File: src/rtl/alu_pkg.sv
`default_nettype none
// ---------------------------------------------------------------------------
// alu_pkg : shared widths, flag bit positions, ALU op codes and result entry
// Revision: 1.0
// ---------------------------------------------------------------------------
package alu_pkg;

  localparam int DATA_W = 32;
  localparam int RD_W   = 5;

  localparam int FLAG_N = 3;
  localparam int FLAG_Z = 2;
  localparam int FLAG_C = 1;
  localparam int FLAG_V = 0;

  typedef enum logic [1:0] {
    ALU_ADD = 2'b00,
    ALU_XOR = 2'b01,
    ALU_SUB = 2'b10,
    ALU_SLT = 2'b11
  } alu_op_e;

  typedef struct packed {
    logic [DATA_W-1:0] result;
    logic [RD_W-1:0]   rd;
    logic [3:0]        flags;
  } result_entry_t;

  function automatic logic [3:0] pack_flags(input logic n, input logic z,
                                            input logic c, input logic v);
    logic [3:0] f;
    f         = 4'b0000;
    f[FLAG_N] = n;
    f[FLAG_Z] = z;
    f[FLAG_C] = c;
    f[FLAG_V] = v;
    return f;
  endfunction

endpackage
`default_nettype wire

File: src/rtl/result_fifo2.sv
`default_nettype none
// ---------------------------------------------------------------------------
// result_fifo2 : 2-entry strict FIFO with 1-bit pointers and occupancy count
// Revision: 1.0
// ---------------------------------------------------------------------------
module result_fifo2
  import alu_pkg::*;
#(
  parameter int ENTRY_W = $bits(result_entry_t)
) (
  input  logic               clk,
  input  logic               rst_n,
  input  logic               flush,
  input  logic               push,
  input  logic               pop,
  input  logic [ENTRY_W-1:0] push_data,
  output logic [ENTRY_W-1:0] head_data,
  output logic [1:0]         occupancy
);

  logic [ENTRY_W-1:0] mem_q [2];
  logic [ENTRY_W-1:0] mem_d [2];
  logic               head_q, head_d;
  logic               tail_q, tail_d;
  logic [1:0]         occ_q, occ_d;

  always_comb begin
    mem_d  = mem_q;
    head_d = head_q;
    tail_d = tail_q;
    occ_d  = occ_q;
    if (flush) begin
      // Flush wins over any same-cycle push or pop.
      head_d = 1'b0;
      tail_d = 1'b0;
      occ_d  = 2'd0;
    end else begin
      if (push) begin
        mem_d[tail_q] = push_data;
        tail_d        = ~tail_q;
      end
      if (pop) begin
        head_d = ~head_q;
      end
      occ_d = occ_q + {1'b0, push} - {1'b0, pop};
    end
  end

  always_ff @(posedge clk or negedge rst_n) begin
    if (!rst_n) begin
      mem_q[0] <= '0;
      mem_q[1] <= '0;
      head_q   <= 1'b0;
      tail_q   <= 1'b0;
      occ_q    <= 2'd0;
    end else begin
      mem_q[0] <= mem_d[0];
      mem_q[1] <= mem_d[1];
      head_q   <= head_d;
      tail_q   <= tail_d;
      occ_q    <= occ_d;
    end
  end

  assign head_data = (occ_q == 2'd0) ? '0 : mem_q[head_q];
  assign occupancy = occ_q;

endmodule
`default_nettype wire

File: src/rtl/alu_result_stage.sv
`default_nettype none
// ---------------------------------------------------------------------------
// alu_result_stage : ALU result buffer toward writeback plus NZCV flag register
// Revision: 1.0
// ---------------------------------------------------------------------------
module alu_result_stage
  import alu_pkg::*;
#(
  parameter int DATA_W = alu_pkg::DATA_W,
  parameter int RD_W   = alu_pkg::RD_W
) (
  input  logic              clk,
  input  logic              rst_n,
  input  logic              flush,
  input  logic              in_valid,
  output logic              in_ready,
  input  logic [DATA_W-1:0] in_result,
  input  logic              in_carry,
  input  logic              in_zero,
  input  logic              in_overflow,
  input  logic              in_negative,
  input  logic [RD_W-1:0]   in_rd,
  input  logic              in_set_flags,
  output logic              out_valid,
  input  logic              out_ready,
  output logic [DATA_W-1:0] out_result,
  output logic [RD_W-1:0]   out_rd,
  output logic [3:0]        out_flags,
  output logic [3:0]        flags_q,
  output logic [1:0]        occupancy
);

  localparam int ENTRY_W = DATA_W + RD_W + 4;

  logic               w_accept;
  logic               w_pop;
  logic [3:0]         w_in_flags;
  logic [ENTRY_W-1:0] w_push_data;
  logic [ENTRY_W-1:0] w_head_data;
  logic [3:0]         flags_d;

  // Ready and valid come from registered occupancy only.
  assign in_ready  = (occupancy != 2'd2);
  assign out_valid = (occupancy != 2'd0);
  assign w_accept  = in_valid && in_ready;
  assign w_pop     = out_valid && out_ready;

  assign w_in_flags  = pack_flags(in_negative, in_zero, in_carry, in_overflow);
  assign w_push_data = {in_result, in_rd, w_in_flags};

  result_fifo2 #(
    .ENTRY_W (ENTRY_W)
  ) u_fifo (
    .clk       (clk),
    .rst_n     (rst_n),
    .flush     (flush),
    .push      (w_accept),
    .pop       (w_pop),
    .push_data (w_push_data),
    .head_data (w_head_data),
    .occupancy (occupancy)
  );

  assign out_result = w_head_data[ENTRY_W-1 -: DATA_W];
  assign out_rd     = w_head_data[4 +: RD_W];
  assign out_flags  = w_head_data[3:0];

  always_comb begin
    flags_d = flags_q;
    if (w_accept && in_set_flags && !flush) begin
      flags_d = w_in_flags;
    end
  end

  always_ff @(posedge clk or negedge rst_n) begin
    if (!rst_n) begin
      flags_q <= 4'b0000;
    end else begin
      flags_q <= flags_d;
    end
  end

endmodule
`default_nettype wire

File: config.mk
export PLATFORM = ihp-sg13g2
export DESIGN_NAME = alu_result_stage
export DESIGN_NICKNAME = d
export VERILOG_FILES = /design/src/rtl/alu_pkg.sv /design/src/rtl/result_fifo2.sv /design/src/rtl/alu_result_stage.sv
export SDC_FILE = /design/constraint.sdc
export NUM_CORES = 1
export LEC_CHECK = 0
export BUFFER_PORTS_ARGS = -buffer_cell sg13g2_buf_4
export CORE_ASPECT_RATIO = 0.6
export CORE_UTILIZATION = 56
export CTS_BUF_LIST = sg13g2_buf_8
export DETAILED_ROUTE_END_ITERATION = 8
export PLACE_DENSITY = 0.92
export SYNTH_ARGS = -nofsm -noshare
export SYNTH_HDL_FRONTEND = slang
export SYNTH_SLANG_ARGS = --single-unit
File: constraint.sdc
create_clock -name clk -period 1.3 [get_ports clk]
set_clock_uncertainty 0.15 [all_clocks]
set_input_delay 0.13 -clock clk [delete_from_list [all_inputs] [get_ports clk]]
set_output_delay 0.13 -clock clk [all_outputs]
set_load 0.03 [all_outputs]
==> results.py, run 1 <==
metrics = {
    "pwr": {
        "p_per_area_nw_per_um2": 735,
        "combPwrFrac_pct": 20.8,
        "switching_share_pct": 21.2,
        "vdd_ir_drop_max_mv": 5.46,
        "pwr-share-seq_pct": 58.3,
        "intPower_mw": 6.54,
        "cellLeakagePower_nw": 247,
        "p_total_mw": 8.30,
        "p_switching_mw": 1.76,
        "clkPwrFrac_pct": 20.8,
    },
    "setup_path": {
        "arrival_ns": 1.01,
        "worstPathRequired_ns": 1.02,
        "startpoint_type": "flop",
        "critPathKind": "reg -> out",
        "endpoint_kind": "primary output",
        "cp_max_fo": 8,
    },
    "sta": {
        "period_needed_ns": 1.29,
        "report.final.slew_viol_count": 0,
        "worst_pin_slew_ns": 0.276,
        "slew_headroom_pct": 89.0,
        "fin_tns_setup_ns": 0,
        "fmax_mhz": 773,
        "holdWs_ns": 0.0456,
        "setup_viol": 0,
        "min_period_over_period_pct": 99.5,
        "hold_violations": 0,
        "rsz0062_at_grt": "yes",
        "fanout_violations": 1,
    },
    "outcome": {
        "outcome": "finished with violations",
        "violations": "fanout limit",
    },
    "cts": {
        "clk_latency_ns": 0.23,
        "htreeDepth": 4,
        "cts_buffers": 17,
        "cts_num_sinks": 90,
        "clk_pin_slew_ns": 0.03,
        "cts_tree": "built",
        "clockBufferDepth": 2,
        "root_buffer": "buf_8",
    },
    "layout": {
        "drive_gt1_share_pct": 36.8,
        "antenna_cells": 0,
        "final_util_pct": 87.0,
        "final_net_count": 604,
        "syn_to_final_growth_pct": 50.0,
        "design_area_um2": 11300,
    },
    "synth": {
        "synth.largest_area_cell": "dfrbpq_1",
        "syn_avg_cell_area_um2": 21.7,
        "ys_ff_latch": 90,
        "synthesis.nets": 394,
        "synth_cells": 347,
        "yosysTopAreaCellShare_pct": 58.6,
        "synthTopCellsByArea": "dfrbpq_1 59%, mux2_1 21%, a21oi_1 5.4%, nand2b_1 5.2%, nand2_1 4.0%",
        "yosysWarnings": 1,
        "ys_types": 21,
        "seq_area_frac_synth_pct": 58.6,
        "syn_area_um2": 7530,
    },
    "grt": {
        "grt_pass1_wl_mm": 25.1,
        "gr-total-overflow": 0,
        "use_metal4_pct": 0,
        "grt_pass1_vias": 3587,
        "grt.metal3_usage_pct": 16.3,
        "grt_util_all_layers_pct": 9.61,
        "grt_max_degree": 17,
        "grt_use_metal2_pct": 22.8,
        "antenna_found_initial": 0,
        "busiest_layer": "Metal2",
    },
    "routing": {
        "drt-initial-drc-count": 210,
        "via_count": 3459,
        "antenna_left": 0,
        "dr.pass1.iters": 4,
        "routed_via_density": 6.07,
        "wirelength_mm": 18.6,
        "drc": 0,
        "avgRoutedWirePerCell_um": 32.6,
    },
    "worst_hold_path": {
        "min_path_type": "in -> reg",
    },
    "floorplanning": {
        "tap-cell-count": 0,
        "dieWidth_um": 185,
        "ioPinCount": 96,
        "rows": 23,
        "start_util_pct": 58.0,
        "dieArea_um2": 23100,
        "core_um2": 13000,
        "dieHeight_um": 125,
    },
    "placement": {
        "io_buffer_count": 95,
        "routabilityCongestion": 0.517,
        "dpl_cell_area_um2": 9210,
        "hpwl_mm": 11.8,
    },
    "flow_run": {
        "cap_violations": 0,
    },
}
flip-flops by register name (all words and copies together) (netlist names):
register,flops
u_fifo.tail_q,1
flags_q,4
u_fifo.head_q,1
u_fifo.occupancy,2
u_fifo.mem_q,82
layout make-up:
cell class | instances | area, µm²
Sequential cell | 90 | 4410
Timing Repair Buffer | 213 | 3310
Clock inverter | 15 | 81.6
Multi-Input combinational cell | 232 | 3060
Clock buffer | 17 | 401
Inverter | 3 | 20.0
Fill cell | 348 | 1690
power by group through the flow:
stage | Sequential [mW] | Clock (mW) | Combinational, mW
2_1_floorplan | 4.77 | 0 | 0.787
3_3_place_gp | 4.81 | 0 | 1.26
3_5_place_dp | 4.83 | 0 | 1.31
4_1_cts | 4.81 | 1.72 | 1.42
5_1_grt | 4.88 | 1.85 | 1.83
6_report | 4.84 | 1.73 | 1.73
logic make-up after synthesis:
logic type             Yosys count  share of synthesized area, %
AO/OA/AOI/OAI                   48                          5.83
flip-flops                      90                          58.6
XOR/XNOR                         1                         0.193
AND/OR/NAND/NOR                 96                          10.8
buffers and inverters           25                          3.64
multiplexers                    87                          21.0
placed cells by master (no fill, tap or decap), types with 3 or more instances in the layout:
| cell type | instances |
|---|---|
| dfrbpq_1 | 87 |
| inv_1 | 16 |
| mux2_1 | 87 |
| dfrbpq_2 | 3 |
| nand3_1 | 3 |
| dlygate4sd3_1 | 45 |
| buf_2 | 22 |
| buf_1 | 25 |
| a21oi_1 | 14 |
| buf_4 | 77 |
| nand2_2 | 11 |
| a21oi_2 | 31 |
| nand2_1 | 30 |
| buf_8 | 59 |
| nand2b_1 | 43 |
metrics by stage:
step / setup slack, ns / std cells
floorplan: -0.00315 / 347
global placement: 0.0676 / 480
detailed placement: 0.00314 / 480
CTS: -0.0136 / 560
global route: -0.0629 / 570
finish: 0.00593 / 570
Yosys cell counts:
cell type and number:
mux2_1 87, buf_4 4, inv_1 2, and2_1 1
dfrbpq_1 90, nor2b_2 1, nor2b_1 1, inv_2 1
buf_8 4, a21o_1 1, nor4_2 1, nand3_1 3
a21oi_1 45, nand3b_1 2, xor2_1 1, nand2b_1 43
nand2_1 41, o21ai_1 2, buf_2 1, buf_1 13
nor2_1 3
metal layers:
| layer | share of wire [%] | routed length, µm | vias up |
|---|---|---|---|
| Metal1 | - | - | 1698 |
| Metal2 | 53 | 9890 | 1664 |
| Metal3 | 43 | 7980 | 97 |
| Metal4 | 3.9 | 725 | 0 |
| Metal5 | 0 | 0 | - |
what timing repair did:
item	CTS	global route
hold buffers	45	0
endpoints found under the setup margin	46	91
resized for setup	12	105
endpoints found under the hold margin	92	0
pin swaps	0	22
setup buffers	3	10
path summary, 6_finish.rpt:
path / from / end / slack (ns) / cells past startpoint
setup / recovery: u_fifo.head_q$_DFFE_PN0P_ / out_result[30] / 0.006 / 4
hold / removal: in_valid / u_fifo.occupancy[0]$_DFF_PN0_ / 0.05 / 4
setup reg to reg: u_fifo.occupancy[1]$_DFF_PN0_ / u_fifo.mem_q[44]$_DFFE_PN0P_ / 0.02 / 6
hold reg to reg: u_fifo.mem_q[58]$_DFFE_PN0P_ / u_fifo.mem_q[58]$_DFFE_PN0P_ / 0.17 / 1
max in group asynchronous: rst_n / u_fifo.mem_q[32]$_DFFE_PN0P_ / 0.17 / 4
min in group asynchronous: rst_n / u_fifo.mem_q[40]$_DFFE_PN0P_ / 0.33 / 2
critical path: stages (launching register included):
cell	delay [ns]
dfrbpq_2	0.27
buf_4	0.16
nand2_1	0.07
a21oi_1	0.13
buf_4	0.15
No activity file was read; power rests on OpenSTA's default activity.
==> run 2: changes to the inputs <==
==> constraint.sdc (replaced) <==
create_clock -name clk -period 1.3 [get_ports clk]
set_clock_uncertainty 0.15 [all_clocks]
set_input_delay 0.065 -clock clk [delete_from_list [all_inputs] [get_ports clk]]
set_output_delay 0.065 -clock clk [all_outputs]
set_load 0.03 [all_outputs]
==> results.py, run 2 (synthesis gave the netlist of run 1 again) <==
metrics = {
    "outcome": {
        "outcome": "finished with violations",
        "violations": "fanout limit",
    },
    "grt": {
        "antenna_found_initial": 0,
        "grt_util_all_layers_pct": 9.40,
        "grt_pass1_wl_mm": 24.5,
        "grt_max_degree": 17,
        "grt_pass1_vias": 3561,
        "gr-total-overflow": 0,
    },
    "cts": {
        "clockBufferDepth": 2,
        "cts_num_sinks": 90,
        "clk_pin_slew_ns": 0.03,
        "htreeDepth": 4,
        "cts_tree": "built",
        "root_buffer": "buf_8",
        "clk_latency_ns": 0.23,
        "cts_buffers": 17,
    },
    "setup_path": {
        "worstPathRequired_ns": 1.26,
        "cp_max_fo": 7,
        "cpMaxStageDelayCell": "dfrbpq_2",
        "critPathKind": "reg -> reg",
        "endpoint_kind": "flop",
        "crit_chain": "nor2b_2 > nor4_2 > buf_2 > buf_2 > mux2_1",
        "max_stage_delay_ns": 0.22,
        "startpoint_type": "flop",
        "crit_top_cell": "buf_2",
        "arrival_ns": 1.22,
    },
    "routing": {
        "via_count": 3272,
        "drt-initial-drc-count": 133,
        "wirelength_mm": 16.0,
        "antenna_left": 0,
        "routed_via_density": 5.86,
        "wl_metal2_mm": 7.91,
        "dr_wl_metal3_mm": 7.66,
        "dr_wl_metal4_um": 394,
        "dr.pass1.iters": 4,
        "avgRoutedWirePerCell_um": 28.6,
        "drc": 0,
    },
    "sta": {
        "hold_violations": 0,
        "fmax_mhz": 791,
        "period_needed_ns": 1.26,
        "rsz0062_at_grt": "yes",
        "min_period_over_period_pct": 97.2,
        "worst_pin_slew_ns": 0.236,
        "setup_viol": 0,
        "slew_headroom_pct": 90.6,
        "holdWs_ns": 0.0246,
        "report.final.slew_viol_count": 0,
        "fanout_violations": 1,
    },
    "layout": {
        "final_common_cell": "buf_4",
        "antenna_cells": 0,
        "drive_gt1_share_pct": 28.3,
        "mostFrequentLayoutCells": "105 x buf_4, 87 x mux2_1, 87 x dfrbpq_1, 47 x dlygate4sd3_1, 43 x nand2b_1",
        "design_area_um2": 10600,
        "syn_to_final_growth_pct": 40.2,
        "final_util_pct": 81.3,
        "largest_reg_flops": 82,
        "top_register": "u_fifo.mem_q",
        "final_net_count": 592,
    },
    "flow_run": {
        "cap_violations": 0,
    },
    "floorplanning": {
        "dieArea_um2": 23100,
        "start_util_pct": 58.0,
        "tap-cell-count": 0,
        "ioPinCount": 96,
        "dieWidth_um": 185,
        "dieHeight_um": 125,
        "rows": 23,
        "core_um2": 13000,
    },
    "placement": {
        "dpl_cell_area_um2": 9210,
        "routabilityCongestion": 0.516,
        "hpwl_mm": 11.7,
        "io_buffer_count": 95,
    },
    "worst_hold_path": {
        "min_path_type": "in -> reg",
    },
    "pwr": {
        "cellLeakagePower_nw": 271,
        "p_per_area_nw_per_um2": 757,
        "vdd_ir_drop_max_mv": 5.53,
    },
}
## run 2: final cells by class
type,instances,area [µm²]
clock buffers,17,401
inverters,3,20.0
multi-input cells,232,2880
clock inverters,15,81.6
repair buffers,201,2760
fillers,406,2420
flip-flops and latches,90,4410
## run 2: worst max-delay path: cells and delay by family (launching register included)
| kind | cells | cell delay (ns) |
|---|---|---|
| buffers and inverters | 2 | 0.28 |
| flip-flops | 1 | 0.22 |
| multiplexers | 1 | 0.18 |
| AND/OR/NAND/NOR | 2 | 0.32 |
## run 2: stage by stage
stage	TNS (ns)	std cells	power [mW]	setup WS, ns
final	0	558	7.99	0.0362
after global routing	-0.106	558	8.26	-0.0247
after CTS	0	556	7.95	0.00207
after detailed placement	0	477	6.15	0.0459
after global placement	0	477	6.08	0.0924
after floorplan	-0.126	347	5.55	-0.00315
## run 2: path summary, 6_finish.rpt
kind / startpoint / to / slack, ns / depth (start not counted)
setup / recovery: u_fifo.occupancy[1]$_DFF_PN0_ / u_fifo.mem_q[78]$_DFFE_PN0P_ / 0.04 / 5
hold / removal: in_set_flags / flags_q[2]$_DFFE_PN0P_ / 0.02 / 3
setup reg to reg: u_fifo.occupancy[1]$_DFF_PN0_ / u_fifo.mem_q[78]$_DFFE_PN0P_ / 0.04 / 5
hold reg to reg: u_fifo.mem_q[36]$_DFFE_PN0P_ / u_fifo.mem_q[36]$_DFFE_PN0P_ / 0.17 / 1
max in group asynchronous: rst_n / u_fifo.mem_q[41]$_DFFE_PN0P_ / 0.32 / 4
min in group asynchronous: rst_n / u_fifo.mem_q[5]$_DFFE_PN0P_ / 0.26 / 2
## run 2: routing by layer
| metal | vias to the layer above | share of wire (%) | GRT usage, % |
|---|---|---|---|
| Metal5 | - | 0 | 0 |
| Metal4 | 0 | 2.5 | 0.0780 |
| Metal3 | 75 | 48 | 16.1 |
| Metal2 | 1528 | 50 | 22.1 |
| Metal1 | 1669 | - | - |
## run 2: power by group
| part | internal (mW) | switching, mW | total, mW |
|---|---|---|---|
| logic | 0.825 | 0.618 | 1.44 |
| registers | 4.56 | 0.258 | 4.82 |
| clock network | 0.987 | 0.738 | 1.73 |
## run 2: timing repair
item                                    in CTS  in global routing
gates cloned                                 0                  0
pin swaps                                    0                  1
gates resized for setup                      3                 18
endpoints found under the setup margin      12                 76
setup buffers                                0                  2
hold endpoints to repair                    92                  0
hold buffers                                47                  0
==> run 3: changes to the inputs <==
==> constraint.sdc (replaced) <==
create_clock -name clk -period 1.4 [get_ports clk]
set_clock_uncertainty 0.15 [all_clocks]
set_input_delay 0.07 -clock clk [delete_from_list [all_inputs] [get_ports clk]]
set_output_delay 0.07 -clock clk [all_outputs]
set_load 0.03 [all_outputs]
==> results.py, run 3 (synthesis gave the netlist of run 1 again) <==
metrics = {
    "outcome": {
        "outcome": "finished with violations",
        "violations": "fanout limit",
    },
    "layout": {
        "syn_to_final_growth_pct": 39.0,
        "antenna_cells": 0,
        "drive_gt1_share_pct": 26.8,
        "nFillCells": 427,
        "largest_reg_flops": 82,
        "mostFrequentLayoutCells": "100 x buf_4, 89 x dfrbpq_1, 87 x mux2_1, 46 x dlygate4sd3_1, 43 x nand2b_1",
        "final_util_pct": 80.7,
        "design_area_um2": 10500,
        "final_common_cell": "buf_4",
        "final_net_count": 595,
        "top_register": "u_fifo.mem_q",
    },
    "floorplanning": {
        "rows": 23,
        "dieHeight_um": 125,
        "core_um2": 13000,
        "tap-cell-count": 0,
        "ioPinCount": 96,
        "dieArea_um2": 23100,
        "start_util_pct": 58.0,
        "dieWidth_um": 185,
    },
    "cts": {
        "cts_buffers": 17,
        "htreeDepth": 4,
        "clk_latency_ns": 0.23,
        "root_buffer": "buf_8",
        "clk_pin_slew_ns": 0.03,
        "cts_num_sinks": 90,
        "clockBufferDepth": 2,
        "cts_tree": "built",
    },
    "setup_path": {
        "max_stage_delay_ns": 0.36,
        "cpMaxStageDelayCell": "dlygate4sd3_1",
        "r2r_setup_slack_ns": 0.06,
        "endpoint_kind": "flop",
        "cp_num_buf_inv": 4,
        "startpoint_type": "input pin",
        "crit_chain": "dlygate4sd3_1 > buf_4 > inv_2 > nor4_2 > buf_1 > mux2_1",
        "cp_max_fo": 8,
        "worstPathRequired_ns": 1.36,
        "cp_top_family": "buffers and inverters",
        "arrival_ns": 1.32,
        "critPathKind": "in -> reg",
    },
    "routing": {
        "drt-initial-drc-count": 153,
        "drc": 0,
        "via_count": 3288,
        "routed_via_density": 5.96,
        "avgRoutedWirePerCell_um": 29.7,
        "wirelength_mm": 16.4,
        "dr.pass1.iters": 4,
        "dr_wl_metal4_um": 392,
        "antenna_left": 0,
        "wl_metal2_mm": 8.06,
        "dr_wl_metal3_mm": 7.94,
    },
    "sta": {
        "fmax_mhz": 737,
        "fanout_violations": 1,
        "hold_violations": 0,
        "slew_headroom_pct": 85.5,
        "report.final.slew_viol_count": 0,
        "setup_slack_ns": 0.0424,
        "period_needed_ns": 1.36,
        "fin_tns_setup_ns": 0,
        "setup_viol": 0,
        "worst_pin_slew_ns": 0.365,
        "min_period_over_period_pct": 97.0,
    },
    "pwr": {
        "vdd_ir_drop_max_mv": 6.34,
        "cellLeakagePower_nw": 271,
        "p_per_area_nw_per_um2": 701,
        "p_total_mw": 7.34,
    },
    "placement": {
        "hpwl_mm": 12.2,
        "place_ws_ns": 0.0561,
        "dpl_cell_area_um2": 9210,
        "routabilityCongestion": 0.521,
        "io_buffer_count": 95,
    },
    "worst_hold_path": {
        "min_path_type": "in -> reg",
    },
    "grt": {
        "grt_pass1_wl_mm": 25.4,
        "grt_max_degree": 17,
        "grt_util_all_layers_pct": 9.80,
        "grt_pass1_vias": 3620,
        "gr-total-overflow": 0,
        "antenna_found_initial": 0,
    },
    "flow_run": {
        "cap_violations": 0,
    },
}
run 3: cell count changes in the layout (fill, tap and decap cells not counted), sizes merged:
cell / previous run / this run
inv: 18 / 9
buf: 171 / 175
dlygate4sd3: 47 / 46
run 3: metrics by stage:
step                      hold WS (ns)  std cells
after global routing            0.0967        552
after floorplan                -0.0273        347
after CTS                       0.0820        550
after global placement          0.0726        480
final                            0.103        552
after detailed placement        0.0824        481
run 3: layout make-up:
type | instances | area [µm²] | area share [%]
Clock inverter | 6 | 32.7 | 0.312
Multi-Input combinational cell | 232 | 2870 | 27.4
Sequential cell | 90 | 4410 | 42.1
Inverter | 3 | 18.1 | 0.173
Clock buffer | 17 | 401 | 3.83
Timing Repair Buffer | 204 | 2740 | 26.2
run 3: tightest hold or removal path: stages:
cell and delay (ns):
buf_4 0.06, nand3_1 0.15, mux2_1 0.17
run 3: where the power goes:
| part | total [mW] | internal [mW] | switching, mW |
|---|---|---|---|
| Sequential | 4.46 | 4.23 | 0.224 |
| Clock | 1.54 | 0.897 | 0.642 |
| Combinational | 1.34 | 0.759 | 0.583 |
run 3: final timing paths:
kind / from / to / cells past startpoint
setup / recovery: in_valid / u_fifo.mem_q[76]$_DFFE_PN0P_ / 6
hold / removal: in_set_flags / flags_q[2]$_DFFE_PN0P_ / 3
setup reg to reg: u_fifo.occupancy[0]$_DFF_PN0_ / u_fifo.occupancy[1]$_DFF_PN0_ / 6
hold reg to reg: u_fifo.mem_q[36]$_DFFE_PN0P_ / u_fifo.mem_q[36]$_DFFE_PN0P_ / 1
max in group asynchronous: rst_n / u_fifo.mem_q[39]$_DFFE_PN0P_ / 6
min in group asynchronous: rst_n / u_fifo.mem_q[51]$_DFFE_PN0P_ / 2
run 3: what timing repair did:
item                                    in CTS  in global routing
gates resized for setup                      1                 18
hold endpoints to repair                    92                  0
hold buffers                                46                  0
pin swaps                                    0                  1
endpoints found under the setup margin      12                 58
setup buffers                                0                  2
run 3: layer usage:
layer | vias up | track usage, % | part of all wire (%)
Metal1 | 1665 | - | -
Metal2 | 1553 | 22.7 | 49
Metal3 | 70 | 17.0 | 48
Metal4 | 0 | 0 | 2.4
Metal5 | - | 0 | 0
